`config.mk`:
```
export PLATFORM = asap7
export DESIGN_NAME = mcu_dbg_port
export DESIGN_NICKNAME = d
export VERILOG_FILES = /design/src/rtl/dbg_pkg.sv /design/src/rtl/mcu_dbg_port.sv
export SDC_FILE = /design/constraint.sdc
export NUM_CORES = 1
export LEC_CHECK = 0
export ABC_CLOCK_PERIOD_IN_PS = 365
export BUFFER_PORTS_ARGS = -buffer_cell BUFx2_ASAP7_75t_R
export CAP_MARGIN = 5
export CORE_UTILIZATION = 51
export CORNER = TC
export DETAILED_ROUTE_END_ITERATION = 8
export PLACE_DENSITY = 0.83
export SKIP_CTS_REPAIR_TIMING = 1
export SLEW_MARGIN = 15
export SYNTH_ARGS = -nofsm -noshare
export SYNTH_HDL_FRONTEND = slang
export SYNTH_SLANG_ARGS = --single-unit
```
`constraint.sdc`:
```
# times in ps, capacitances in fF
create_clock -name clk -period 365 [get_ports clk]
set_input_delay 54.75 -clock clk [delete_from_list [all_inputs] [get_ports clk]]
set_output_delay 54.75 -clock clk [all_outputs]
set_load 2 [all_outputs]
```
`src/rtl/dbg_pkg.sv`:
```
// Shared debug-port definitions: controller FSM states and memory access size
// encodings, plus the read-data zero-extension used on memory reads.
package dbg_pkg;

  typedef enum logic [2:0] {
    RUN,
    PAUSING,
    PAUSED,
    REG,
    MEM_WAIT,
    MEM_WR
  } dbg_state_e;

  localparam logic [1:0] SZ_BYTE = 2'd0;
  localparam logic [1:0] SZ_HALF = 2'd1;
  localparam logic [1:0] SZ_WORD = 2'd2;

  function automatic logic [31:0] size_ext(input logic [1:0] sz, input logic [31:0] d);
    case (sz)
      SZ_BYTE: size_ext = {24'b0, d[7:0]};
      SZ_HALF: size_ext = {16'b0, d[15:0]};
      SZ_WORD: size_ext = d;
      default: size_ext = d;
    endcase
  endfunction

endpackage

```
`src/rtl/mcu_dbg_port.sv`:
```
// Debug port bridging serial-side command strobes onto the MCU: pause/resume/reset
// control of the core and register-file / memory accesses while paused.
module mcu_dbg_port
  import dbg_pkg::*;
#(
  parameter int MEM_LAT = 2
) (
  input  logic        clk,
  input  logic        rst_n,
  input  logic        pause,
  input  logic        resume,
  input  logic        reset,
  input  logic        reg_rd,
  input  logic        reg_wr,
  input  logic        mem_rd,
  input  logic        mem_wr,
  input  logic [1:0]  mem_size,
  input  logic        out_valid,
  input  logic [31:0] addr,
  input  logic [31:0] d_in,
  input  logic        instr_done,
  input  logic [31:0] rf_rdata,
  input  logic [31:0] mem_rdata,
  output logic        mcu_busy,
  output logic [31:0] d_rd,
  output logic        mcu_stall,
  output logic        mcu_rst,
  output logic [4:0]  rf_addr,
  output logic [31:0] rf_wdata,
  output logic        rf_we,
  output logic [31:0] mem_addr,
  output logic [31:0] mem_wdata,
  output logic [1:0]  mem_size_o,
  output logic        mem_re,
  output logic        mem_we
);

  localparam logic [2:0] LAT_LAST = 3'(MEM_LAT);

  dbg_state_e state;
  logic [2:0] lat_cnt;

  // Busy must already be high in the strobe cycle itself.
  assign mcu_busy = out_valid | ~((state == RUN) | (state == PAUSED));

  always_ff @(posedge clk) begin
    if (!rst_n) begin
      state      <= RUN;
      lat_cnt    <= '0;
      d_rd       <= '0;
      mcu_stall  <= 1'b0;
      mcu_rst    <= 1'b0;
      rf_addr    <= '0;
      rf_wdata   <= '0;
      rf_we      <= 1'b0;
      mem_addr   <= '0;
      mem_wdata  <= '0;
      mem_size_o <= '0;
      mem_re     <= 1'b0;
      mem_we     <= 1'b0;
    end else begin
      mcu_rst <= 1'b0;
      rf_we   <= 1'b0;
      mem_re  <= 1'b0;
      mem_we  <= 1'b0;
      case (state)
        RUN, PAUSED: begin
          if (out_valid) begin
            if (reset) begin
              mcu_rst   <= 1'b1;
              mcu_stall <= 1'b0;
              state     <= RUN;
            end else if (pause) begin
              // An instruction retiring in the strobe cycle completes the pause at once.
              if (state == RUN) begin
                if (instr_done) begin
                  mcu_stall <= 1'b1;
                  state     <= PAUSED;
                end else begin
                  state <= PAUSING;
                end
              end
            end else if (resume) begin
              if (state == PAUSED) begin
                mcu_stall <= 1'b0;
                state     <= RUN;
              end
            end else if (state == PAUSED) begin
              if (mem_rd || mem_wr) begin
                mem_addr   <= addr;
                mem_wdata  <= d_in;
                mem_size_o <= mem_size;
                lat_cnt    <= '0;
                mem_re     <= mem_rd;
                mem_we     <= ~mem_rd;
                state      <= mem_rd ? MEM_WAIT : MEM_WR;
              end else if (reg_rd) begin
                rf_addr <= addr[4:0];
                state   <= REG;
              end else if (reg_wr) begin
                rf_addr  <= addr[4:0];
                rf_wdata <= d_in;
                rf_we    <= |addr[4:0];
              end
            end
          end
        end
        PAUSING: begin
          if (instr_done) begin
            mcu_stall <= 1'b1;
            state     <= PAUSED;
          end
        end
        REG: begin
          d_rd  <= rf_rdata;
          state <= PAUSED;
        end
        MEM_WAIT: begin
          if (lat_cnt == LAT_LAST) begin
            d_rd  <= size_ext(mem_size_o, mem_rdata);
            state <= PAUSED;
          end else begin
            lat_cnt <= lat_cnt + 3'd1;
          end
        end
        MEM_WR:  state <= PAUSED;
        default: state <= RUN;
      endcase
    end
  end

endmodule

```
==> metrics.log, run 1 <==
[metrics] outcome: finished, final reports clean
[metrics] required arrival time at the worst endpoint: 434 ps
[metrics] Global Route Usage Sum: 0.1090
[metrics] drc violations: 0
[metrics] fraction of power spent switching nets: 0.2312
[metrics] detailed placement HPWL: 1656 um
[metrics] Internal Power: 815.8 uW
[metrics] number of standard-cell rows in the floorplan: 49
[metrics] post-synth top area share: 0.4541
[metrics] vertical die dimension: 15.56 um
[metrics] number of inserted filler cells in the final layout: a little over 800
[metrics] startpoint of the worst register-to-register path: state[2]$_SDFFE_PN0P_
[metrics] Min-Delay Startpoint: d_in[14]
[metrics] detailed-routing iteration count for the pre-antenna-repair pass: 4
[metrics] placed inst area: roughly 110 um^2
[metrics] hold-critical path depth: 2
[metrics] weighted congestion at the end of routability-driven global placement: 0.5535
[metrics] main area contributors after synthesis: DFFHQNx1_ASAP7_75t_R 45%, OA211x2_ASAP7_75t_R 17%, NAND2x1_ASAP7_75t_R 13%, INVx1_ASAP7_75t_R 7.2%, AND3x1_ASAP7_75t_R 3.8%
[metrics] most used cells in the layout excluding fill and tap cells: 333 x BUFx2_ASAP7_75t_R, 154 x INVx1_ASAP7_75t_R, 146 x DFFHQNx1_ASAP7_75t_R, 139 x OA211x2_ASAP7_75t_R, 138 x NAND2x1_ASAP7_75t_R
[metrics] total placed cells including tap cells: 1,092
[metrics] post-route minimum period: around 350 ps
[metrics] top cell type by total area after synthesis: DFFHQNx1_ASAP7_75t_R
[metrics] number of top-level pins: 282
[metrics] maximum level of the CTS H-tree: 4
[metrics] leading cell type in the layout, fill and taps excluded: BUFx2_ASAP7_75t_R
[metrics] CTS Buf Count: 17
[metrics] via density per instance: 6.556
[metrics] Final setup violation count: 0
[metrics] power density over cell area: 8490 nW/um^2
[metrics] maximum number of pins on one net before global-route repair: just under 80
[metrics] starting density of the core: 0.5249
[metrics] clk_skew: 5.873 ps
[metrics] Register-to-Register Path Depth: 6
[metrics] Crit path largest cell delay: 79 ps
[metrics] share of power burned in combinational logic: 0.065
[metrics] cell at the slowest stage of the critical path: DFFHQNx1_ASAP7_75t_R
[metrics] area of the mapped netlist: roughly 94 um^2
[metrics] via count of the first global-routing pass: approximately 7,000
[metrics] type of the worst setup path: register to register
[metrics] Total Power Consumption: 1061 uW
[metrics] full die area: 242.1 um^2
[metrics] critical register-to-register path endpoint: rf_wdata[14]$_SDFFE_PN0P_
[metrics] total congestion overflow: 0
[metrics] worst-margin pin slew: approximately 180 ps
[metrics] maximum fanout encountered on the critical timing path: 65
[metrics] Layout Nets: 1,207
[metrics] total count of hold-check failures in the final report: 0
[metrics] clock sinks: 146
[metrics] yosys synthesis warning count: 1
[metrics] clock network fraction of design power: 0.483
[metrics] number of vias in the routed layout: 7,717
[metrics] first-iteration detailed-routing DRC count: 193
[metrics] end of the worst hold path: mem_wdata[14]$_SDFFE_PN0P_
[metrics] M4 wire length: ~250 um
[metrics] worst-case vdd ir drop: 4.267 mV
[metrics] clock tree buffer depth: 2
[metrics] Final ANT Viol Nets: 0
[metrics] Port Buf Inserts: between 200 and 300
[metrics] leakage component of the power: 0.1308 uW
[metrics] root buffer cell: BUFx4_ASAP7_75t_R
[metrics] flop and latch count out of synthesis: 146
[metrics] sw power: 245.4 uW
[metrics] clock slew seen by the registers of the worst setup and hold paths: 17 ps
[metrics] floorplan die width: 15.56 um
[metrics] mean instance size in the synthesized netlist: 0.1253 um^2
[metrics] worst-case hold slack: around 4.6 ps
[metrics] number of library cell types mapped by synthesis: 28
[metrics] synth-to-layout area growth: 33.34%
[metrics] unrepaired setup endpoints after global routing: no
[metrics] type of element capturing the critical path: register
[metrics] signal arrival time at the worst endpoint: 419 ps
[metrics] sequential cell fraction of total power: 0.452
[metrics] maximum operating frequency: 2854 MHz
[metrics] Cell Count, Final, Fillers Out: 1,177
[metrics] post-route clock period utilization: 0.9600
[metrics] Primary FF master, synth: DFFHQNx1_ASAP7_75t_R
[metrics] M2 routed wirelength after detailed routing: 798 um
[metrics] total negative slack for setup checks: 0 ps
[metrics] clock tree from TritonCTS: done
[metrics] HP Class: input port to register
[metrics] count of antenna diodes in the layout: 0
[metrics] cells along the critical path: NAND2x2, OR3x1, OR4x1, BUFx6f, NAND2x1, OA211x2
[metrics] standard cell core area: between 150 and 200 um^2
[metrics] cell area after layout: 125.0 um^2
[metrics] startpoint type of the worst setup path: register
[metrics] first-pass GRT wire length: 3421 um
[metrics] Synthesized Nets: 889
[metrics] Routed Wire Length: around 2300 um
[metrics] mean routed wirelength per cell: 1.922 um
[metrics] amount of wire on M3 after detailed routing: 1030 um
[metrics] insertion delay of the later-clocked pin in the worst-skew pair: 84 ps
[metrics] fraction of layout instances using a drive strength above 1: 0.4986
[metrics] post-synthesis async set-or-reset flop share: 0
[metrics] number of maximum-capacitance constraint violations: 0
[metrics] Rel. slew slack: 0.4329
[metrics] final number of max-transition violations: 0
[metrics] register-to-register setup slack: between 10 and 15 ps
[metrics] number of instances in the synthesized netlist: approximately 750
[metrics] share of the yosys chip area belonging to registers: 0.4541
-- metal layers --
layer	global-route usage	share of wire
M2	0.2365	0.35
M3	0.1988	0.46
M4	0.04575	0.11
M5	0.05811	0.083
M6	0	0
M7	0	0
-- worst max-delay path, delay by kind of cell, from the launching register on --
family	cells	cell delay [ps]
DFF	1	79
AOI/OAI and AO/OA	1	32
buffers and inverters	1	30
and+or+nand+nor	4	141
-- cell type report --
class,instances,area (um^2),share of cell area
multi-input cells,393,39.25,0.3140
clock buffers,21,4.797,0.03837
repair buffers,354,26.75,0.2140
inverters,154,6.736,0.05388
well taps,98,2.858,0.02286
clock inverters,11,2.041,0.01633
flip-flops and latches,146,42.57,0.3406
-- per-stage QoR --
step	setup WS, ps	utilization
floorplan	75.27	-
global placement	39.76	0.6400
detailed placement	32.71	0.6400
CTS	33.36	0.6783
global route	17.71	0.6999
finish	14.58	0.6999
-- Yosys cell counts, drive strengths merged (2+ instances only) --
cell type / number
DFFHQN: 146
OA21: 5
OR3: 9
AND3: 41
NOR2: 6
AND4: 2
NAND2: 139
INV: 154
BUF: 55
OR5: 2
AND2: 3
AO21: 38
OA211: 139
-- power groups by stage --
stage,clock (uW),combinational (uW),sequential [uW]
floorplan,0,26.0,496
global placement,0,58.4,496
detailed placement,0,58.7,496
CTS,517,58.9,480
global route,531,72.3,479
finish,513,68.9,480
-- worst max path at each step --
stage,slack (ps),endpoint,from
after floorplan,75,mem_addr[10]$_SDFFE_PN0P_,state[0]$_SDFFE_PN0P_
after global placement,40,mem_addr[14]$_SDFFE_PN0P_,state[2]$_SDFFE_PN0P_
after detailed placement,33,mem_addr[20]$_SDFFE_PN0P_,state[2]$_SDFFE_PN0P_
after CTS,33,mem_addr[20]$_SDFFE_PN0P_,state[2]$_SDFFE_PN0P_
after global routing,18,mem_addr[20]$_SDFFE_PN0P_,state[2]$_SDFFE_PN0P_
final,15,rf_wdata[14]$_SDFFE_PN0P_,state[2]$_SDFFE_PN0P_
-- cell families (layout without fill, tap and decap cells) --
| family | Yosys count | in the layout | share of synthesized area |
|---|---|---|---|
| buf+inv | 209 | 540 | 0.1274 |
| simple gates | 205 | 205 | 0.1947 |
| compound gates | 186 | 186 | 0.2204 |
| flops | 146 | 146 | 0.4541 |
| xor+xnor | 2 | 2 | 0.003421 |
-- sequential cells by signal, summed over array words and instances, names as in the netlist --
name / cells
d_rd: 32
mem_addr: 32
mem_wdata: 32
rf_wdata: 32
rf_addr: 5
lat_cnt: 3
state: 3
mem_size_o: 2
mcu_rst: 1
mcu_stall: 1
mem_re: 1
mem_we: 1
rf_we: 1
(Power assumes the default switching activity.)
==> run 2: changes to the inputs <==
Settings changed: ABC_CLOCK_PERIOD_IN_PS 365 to 420, CORE_UTILIZATION 51 to 54, PLACE_DENSITY 0.83 to 0.87, RECOVER_POWER from default to 100.
Clock period 365 ps to 420 ps, I/O delays scaled along.
==> metrics.log, run 2 (synthesis gave the netlist of run 1 again) <==
[metrics] outcome: finished, final reports clean
[metrics] root buffer cell: BUFx4_ASAP7_75t_R
[metrics] Layout Nets: 1,146 (-5.1%)
[metrics] post-route clock period utilization: 0.8879 (-0.07212)
[metrics] power density over cell area: 7703 nW/um^2 (-9.3%)
[metrics] worst-case vdd ir drop: 3.111 mV (-27%)
[metrics] amount of wire on M3 after detailed routing: 948 um (-8.0%)
[metrics] clock network fraction of design power: 0.491 (+0.008)
[metrics] sw power: 202.2 uW (-18%)
[metrics] number of maximum-capacitance constraint violations: 0 (unchanged)
[metrics] via density per instance: 6.561 (about the same)
[metrics] required arrival time at the worst endpoint: 488 ps (+54 ps)
[metrics] starting density of the core: 0.5513 (+0.02637)
[metrics] cells along the critical path: NAND2x1, OR3x1, OR3x1, BUFx10, NAND2x1, OA211x2
[metrics] M4 wire length: 252 um (+2.9%)
[metrics] clock tree buffer depth: 2 (unchanged)
[metrics] total congestion overflow: 0 (unchanged)
[metrics] unrepaired setup endpoints after global routing: no
[metrics] first-iteration detailed-routing DRC count: 237 (+23%)
[metrics] fraction of layout instances using a drive strength above 1: 0.4676 (-0.03103)
[metrics] Total Power Consumption: 918.8 uW (-13%)
[metrics] Routed Wire Length: 2146 um (-5.1%)
[metrics] leading cell type in the layout, fill and taps excluded: BUFx2_ASAP7_75t_R
[metrics] final number of max-transition violations: 0 (unchanged)
[metrics] floorplan die width: 15.18 um (-2.5%)
[metrics] register-to-register setup slack: 47 ps (+32 ps)
[metrics] number of top-level pins: 282 (unchanged)
[metrics] sequential cell fraction of total power: 0.454 (+0.002)
[metrics] signal arrival time at the worst endpoint: 441 ps (+22 ps)
[metrics] share of power burned in combinational logic: 0.055 (-0.010)
[metrics] fraction of power spent switching nets: 0.2200 (-0.01119)
[metrics] vertical die dimension: 15.18 um (-2.5%)
[metrics] number of standard-cell rows in the floorplan: 48 (-2.0%)
[metrics] Min-Delay Startpoint: d_in[9]
[metrics] Final setup violation count: 0 (unchanged)
[metrics] startpoint type of the worst setup path: register
[metrics] maximum level of the CTS H-tree: 4 (unchanged)
[metrics] clock slew seen by the registers of the worst setup and hold paths: 17 ps (about the same)
[metrics] first-pass GRT wire length: 3293 um (-3.7%)
[metrics] Port Buf Inserts: 281 (unchanged)
[metrics] critical register-to-register path endpoint: mem_wdata[24]$_SDFFE_PN0P_
[metrics] total count of hold-check failures in the final report: 0 (unchanged)
[metrics] worst-margin pin slew: 209.8 ps (+28.34 ps)
[metrics] total placed cells including tap cells: 1,079 (-1.2%)
[metrics] maximum fanout encountered on the critical timing path: 94 (+45%)
[metrics] full die area: 230.3 um^2 (-4.9%)
[metrics] clock tree from TritonCTS: done
[metrics] leakage component of the power: 0.1238 uW (-5.4%)
[metrics] standard cell core area: 170.1 um^2 (-4.8%)
[metrics] hold-critical path depth: 2 (unchanged)
[metrics] Global Route Usage Sum: 0.1099 (+0.0008833)
[metrics] maximum number of pins on one net before global-route repair: 95 (+22%)
[metrics] number of vias in the routed layout: 7,309 (-5.3%)
[metrics] detailed-routing iteration count for the pre-antenna-repair pass: 4 (unchanged)
[metrics] detailed placement HPWL: 1577 um (-4.7%)
[metrics] Final ANT Viol Nets: 0 (unchanged)
[metrics] count of antenna diodes in the layout: 0 (unchanged)
[metrics] total negative slack for setup checks: 0 ps (unchanged)
[metrics] CTS Buf Count: 17 (unchanged)
[metrics] HP Class: input port to register
[metrics] post-route minimum period: 372.9 ps (+22.51 ps)
[metrics] M2 routed wirelength after detailed routing: 747 um (-6.4%)
[metrics] Cell Count, Final, Fillers Out: 1,114 (-5.4%)
[metrics] insertion delay of the later-clocked pin in the worst-skew pair: 83 ps (about the same)
[metrics] synth-to-layout area growth: 27.23%
[metrics] drc violations: 0 (unchanged)
[metrics] end of the worst hold path: mem_wdata[9]$_SDFFE_PN0P_
[metrics] type of the worst setup path: register to register
[metrics] via count of the first global-routing pass: 6,983 (-0.75%)
[metrics] Register-to-Register Path Depth: 6 (unchanged)
[metrics] clk_skew: 6.091 ps (+0.2178 ps)
[metrics] startpoint of the worst register-to-register path: state[0]$_SDFFE_PN0P_
[metrics] weighted congestion at the end of routability-driven global placement: 0.5563 (+0.51%)
[metrics] most used cells in the layout excluding fill and tap cells: 289 x BUFx2_ASAP7_75t_R, 154 x INVx1_ASAP7_75t_R, 146 x DFFHQNx1_ASAP7_75t_R, 139 x NAND2x1_ASAP7_75t_R, 139 x OA211x2_ASAP7_75t_R
[metrics] cell at the slowest stage of the critical path: DFFHQNx1_ASAP7_75t_R
[metrics] type of element capturing the critical path: register
[metrics] clock sinks: 146 (unchanged)
[metrics] mean routed wirelength per cell: 1.926 um (+0.24%)
[metrics] Rel. slew slack: 0.3443 (-0.08857)
[metrics] Crit path largest cell delay: 77 ps (-3 ps)
[metrics] maximum operating frequency: 2681 MHz (-6.0%)
[metrics] Internal Power: 716.5 uW (-12%)
-- run 2: critical path: cells and delay by family, from the launching register on --
family / cells / cell delay (ps)
AND/OR/NAND/NOR: 4 / 150
flip-flops: 1 / 76
buffers and inverters: 1 / 34
AO/OA/AOI/OAI: 1 / 32
-- run 2: final cells by class --
type                    count  area [um^2]
well taps                  96        2.799
fillers                   866        50.78
clock inverters             9        1.152
flip-flops and latches    146        42.57
multi-input cells         393        39.19
repair buffers            293        21.67
clock buffers              23        5.161
inverters                 154        6.736
-- run 2: through the flow --
step	hold WS, ps	area [um^2]	util	setup slack (ps)
global route	3.273	119.3	0.7014	43.98
floorplan	64.85	93.75	-	130.3
finish	10.42	119.3	0.7014	47.07
CTS	-2.598	119.3	0.7012	96.21
global placement	76.53	112.9	0.6641	103.7
detailed placement	78.05	112.9	0.6641	95.30
-- run 2: worst max-delay path by stage --
| stage | start | end | slack (ps) | cells after the start |
|---|---|---|---|---|
| finish | state[0]$_SDFFE_PN0P_ | mem_wdata[24]$_SDFFE_PN0P_ | 47 | 6 |
| global route | state[2]$_SDFFE_PN0P_ | d_rd[18]$_SDFFE_PN0P_ | 44 | 6 |
| CTS | state[2]$_SDFFE_PN0P_ | d_rd[18]$_SDFFE_PN0P_ | 96 | 6 |
| detailed placement | state[2]$_SDFFE_PN0P_ | d_rd[27]$_SDFFE_PN0P_ | 95 | 6 |
| global placement | state[2]$_SDFFE_PN0P_ | d_rd[26]$_SDFFE_PN0P_ | 104 | 6 |
| floorplan | state[0]$_SDFFE_PN0P_ | mem_addr[10]$_SDFFE_PN0P_ | 130 | 8 |
-- run 2: metal layers --
layer | track usage | part of all wire | vias up
M2 | 0.2324 | 0.35 | 3618
M4 | 0.04899 | 0.12 | 193
M7 | 0 | 0 | -
M5 | 0.06158 | 0.092 | 2
M3 | 0.2007 | 0.44 | 539
M1 | - | - | 2957
M6 | 0 | 0 | 0
-- run 2: power by group through the flow --
stage / Combinational (uW) / Sequential, uW / Clock [uW]
floorplan: 22.6 / 431 / 0
global placement: 49.3 / 431 / 0
detailed placement: 49.6 / 431 / 0
CTS: 49.8 / 417 / 454
global route: 52.7 / 416 / 468
finish: 50.3 / 417 / 451
==> run 3: changes to the inputs <==
==> constraint.sdc (replaced) <==
# times in ps, capacitances in fF
create_clock -name clk -period 420 [get_ports clk]
set_input_delay 42 -clock clk [delete_from_list [all_inputs] [get_ports clk]]
set_output_delay 42 -clock clk [all_outputs]
set_load 2 [all_outputs]
==> metrics.log, run 3 (synthesis gave the netlist of run 1 again) <==
[metrics] Routed Wire Length: 2261 um (+5.4%)
[metrics] area of the multi-input gates: 39.18 um^2 (about the same)
[metrics] first-pass GRT wire length: 3346 um (+1.6%)
[metrics] floorplan die width: 15.18 um (unchanged)
[metrics] synth-to-layout area growth: 31.23%
[metrics] type of the worst setup path: register to register
[metrics] Port Buf Inserts: 281 (unchanged)
[metrics] outcome: finished, final reports clean
[metrics] CTS Buf Count: 17 (unchanged)
[metrics] clock sinks: 146 (unchanged)
[metrics] HP Class: input port to register
[metrics] via count of the first global-routing pass: 7,020 (+0.53%)
[metrics] leading cell type in the layout, fill and taps excluded: BUFx2_ASAP7_75t_R
[metrics] starting density of the core: 0.5513 (unchanged)
[metrics] sequential cell area in the final layout: 42.57 um^2 (unchanged)
[metrics] launch point of the worst path: state[2]$_SDFFE_PN0P_
[metrics] maximum operating frequency: 2720 MHz (+1.4%)
[metrics] root buffer cell: BUFx4_ASAP7_75t_R
[metrics] maximum fanout encountered on the critical timing path: 35 (-63%)
[metrics] Crit path largest cell delay: 76 ps (about the same)
[metrics] cell at the slowest stage of the critical path: DFFHQNx1_ASAP7_75t_R
[metrics] via density per instance: 6.561 (about the same)
[metrics] vertical die dimension: 15.18 um (unchanged)
[metrics] type of element capturing the critical path: register
[metrics] register-to-register setup slack: 52 ps (+5 ps)
[metrics] number of maximum-capacitance constraint violations: 0 (unchanged)
[metrics] post-route minimum period: 367.7 ps (-5.242 ps)
[metrics] standard cell core area: 170.1 um^2 (unchanged)
[metrics] Global Route Usage Sum: 0.1124 (+0.002521)
[metrics] clock tree from TritonCTS: done
[metrics] weighted congestion at the end of routability-driven global placement: 0.5593 (+0.54%)
[metrics] startpoint of the worst register-to-register path: state[2]$_SDFFE_PN0P_
[metrics] number of inserted filler cells in the final layout: 792 (-8.5%)
[metrics] total congestion overflow: 0 (unchanged)
[metrics] most repeated library cell on the critical path: OA211x2_ASAP7_75t_R
[metrics] full die area: 230.3 um^2 (unchanged)
[metrics] signal arrival time at the worst endpoint: 436 ps (-5 ps)
[metrics] unrepaired setup endpoints after global routing: no
[metrics] Min-Delay Startpoint: addr[20]
[metrics] most used cells in the layout excluding fill and tap cells: 360 x BUFx2_ASAP7_75t_R, 154 x INVx1_ASAP7_75t_R, 146 x DFFHQNx1_ASAP7_75t_R, 139 x NAND2x1_ASAP7_75t_R, 139 x OA211x2_ASAP7_75t_R
[metrics] number of standard-cell rows in the floorplan: 48 (unchanged)
[metrics] first-iteration detailed-routing DRC count: 268 (+13%)
[metrics] worst-margin pin slew: 173.3 ps (-36.53 ps)
[metrics] insertion delay of the later-clocked pin in the worst-skew pair: 83 ps (about the same)
[metrics] clk_skew: 5.549 ps (-0.5420 ps)
[metrics] Layout Nets: 1,215 (+6.0%)
[metrics] worst-case vdd ir drop: 3.152 mV (+1.3%)
[metrics] leakage component of the power: 0.1266 uW (+2.2%)
[metrics] count of antenna diodes in the layout: 0 (unchanged)
[metrics] power density over cell area: 7022 nW/um^2 (-8.8%)
[metrics] total count of hold-check failures in the final report: 0 (unchanged)
[metrics] mean routed wirelength per cell: 1.911 um (-0.79%)
[metrics] drc violations: 0 (unchanged)
[metrics] fraction of layout instances using a drive strength above 1: 0.5005 (+0.03288)
[metrics] Total Power Consumption: 863.8 uW (-6.0%)
[metrics] total negative slack for setup checks: 0 ps (unchanged)
[metrics] clock tree buffer depth: 2 (unchanged)
[metrics] number of vias in the routed layout: 7,762 (+6.2%)
[metrics] cells along the critical path: INVx1, OA211x2, AO21x1, BUFx2, NAND2x1, OA211x2
[metrics] cell area after layout: 123.0 um^2 (+3.1%)
[metrics] final number of max-transition violations: 0 (unchanged)
[metrics] detailed placement HPWL: 1582 um (+0.30%)
[metrics] placed inst area: 112.9 um^2 (unchanged)
[metrics] required arrival time at the worst endpoint: 488 ps (about the same)
[metrics] Rel. slew slack: 0.4584 (+0.1142)
[metrics] Final setup violation count: 0 (unchanged)
[metrics] post-route clock period utilization: 0.8754 (-0.01248)
[metrics] maximum level of the CTS H-tree: 4 (unchanged)
[metrics] startpoint type of the worst setup path: register
[metrics] number of top-level pins: 282 (unchanged)
[metrics] maximum number of pins on one net before global-route repair: 95 (unchanged)
[metrics] Final ANT Viol Nets: 0 (unchanged)
[metrics] clock slew seen by the registers of the worst setup and hold paths: 16 ps (about the same)
[metrics] detailed-routing iteration count for the pre-antenna-repair pass: 4 (unchanged)
-- run 3: cell count changes in the layout (fill, tap and decap cells not counted), sizes merged --
cell	delta
BUF	+68
CKINVDC	-1
INV	+2
-- run 3: critical path, delay by kind of cell, from the launching register on --
kind                   cells  cell delay [ps]
AOI/OAI and AO/OA          3              122
buffers and inverters      2              112
DFF                        1               76
and+or+nand+nor            1               29
-- run 3: area by class of cell --
class / count / share of cell area
sequential: 146 / 0.3461
multi-input combinational: 393 / 0.3184
timing repair buffer: 362 / 0.2170
inverter: 154 / 0.05475
clock buffer: 22 / 0.03366
tap: 96 / 0.02275
clock inverter: 10 / 0.007348
-- run 3: report_power, final --
part / leakage (uW) / switching [uW] / total, uW / internal (uW)
Combinational: 0.0875 / 25.3 / 61.6 / 36.2
Sequential: 0.0319 / 1.65 / 418 / 416
Clock: 0.00716 / 171 / 385 / 213
-- run 3: layer usage --
| layer | vias up | global-route usage | share of wire | wire length (um) |
|---|---|---|---|---|
| M1 | 3095 | - | - | - |
| M2 | 3902 | 0.2403 | 0.34 | 779 |
| M3 | 573 | 0.2053 | 0.46 | 1042 |
| M4 | 192 | 0.04796 | 0.11 | 252 |
| M5 | 0 | 0.06230 | 0.082 | 186 |
| M6 | 0 | 0 | 0 | 0 |
| M7 | - | 0 | 0 | 0 |
-- run 3: final timing paths --
kind	end	depth (start not counted)
worst min-delay path	mem_addr[20]$_SDFFE_PN0P_	3
worst max-delay path	d_rd[26]$_SDFFE_PN0P_	6
worst min register to register	mcu_stall$_SDFFE_PN0P_	2
worst max register to register	d_rd[26]$_SDFFE_PN0P_	6
-- run 3: metrics by stage --
| step | utilization | worst slack, ps | hold WS (ps) | cells |
|---|---|---|---|---|
| floorplan | - | 130.3 | 43.85 | 748 |
| global placement | 0.6641 | 102.8 | 66.33 | 1079 |
| detailed placement | 0.6641 | 95.96 | 66.65 | 1079 |
| CTS | 0.6938 | 97.64 | -23.46 | 1111 |
| global route | 0.7234 | 40.69 | 1.717 | 1183 |
| finish | 0.7234 | 52.31 | 7.711 | 1183 |
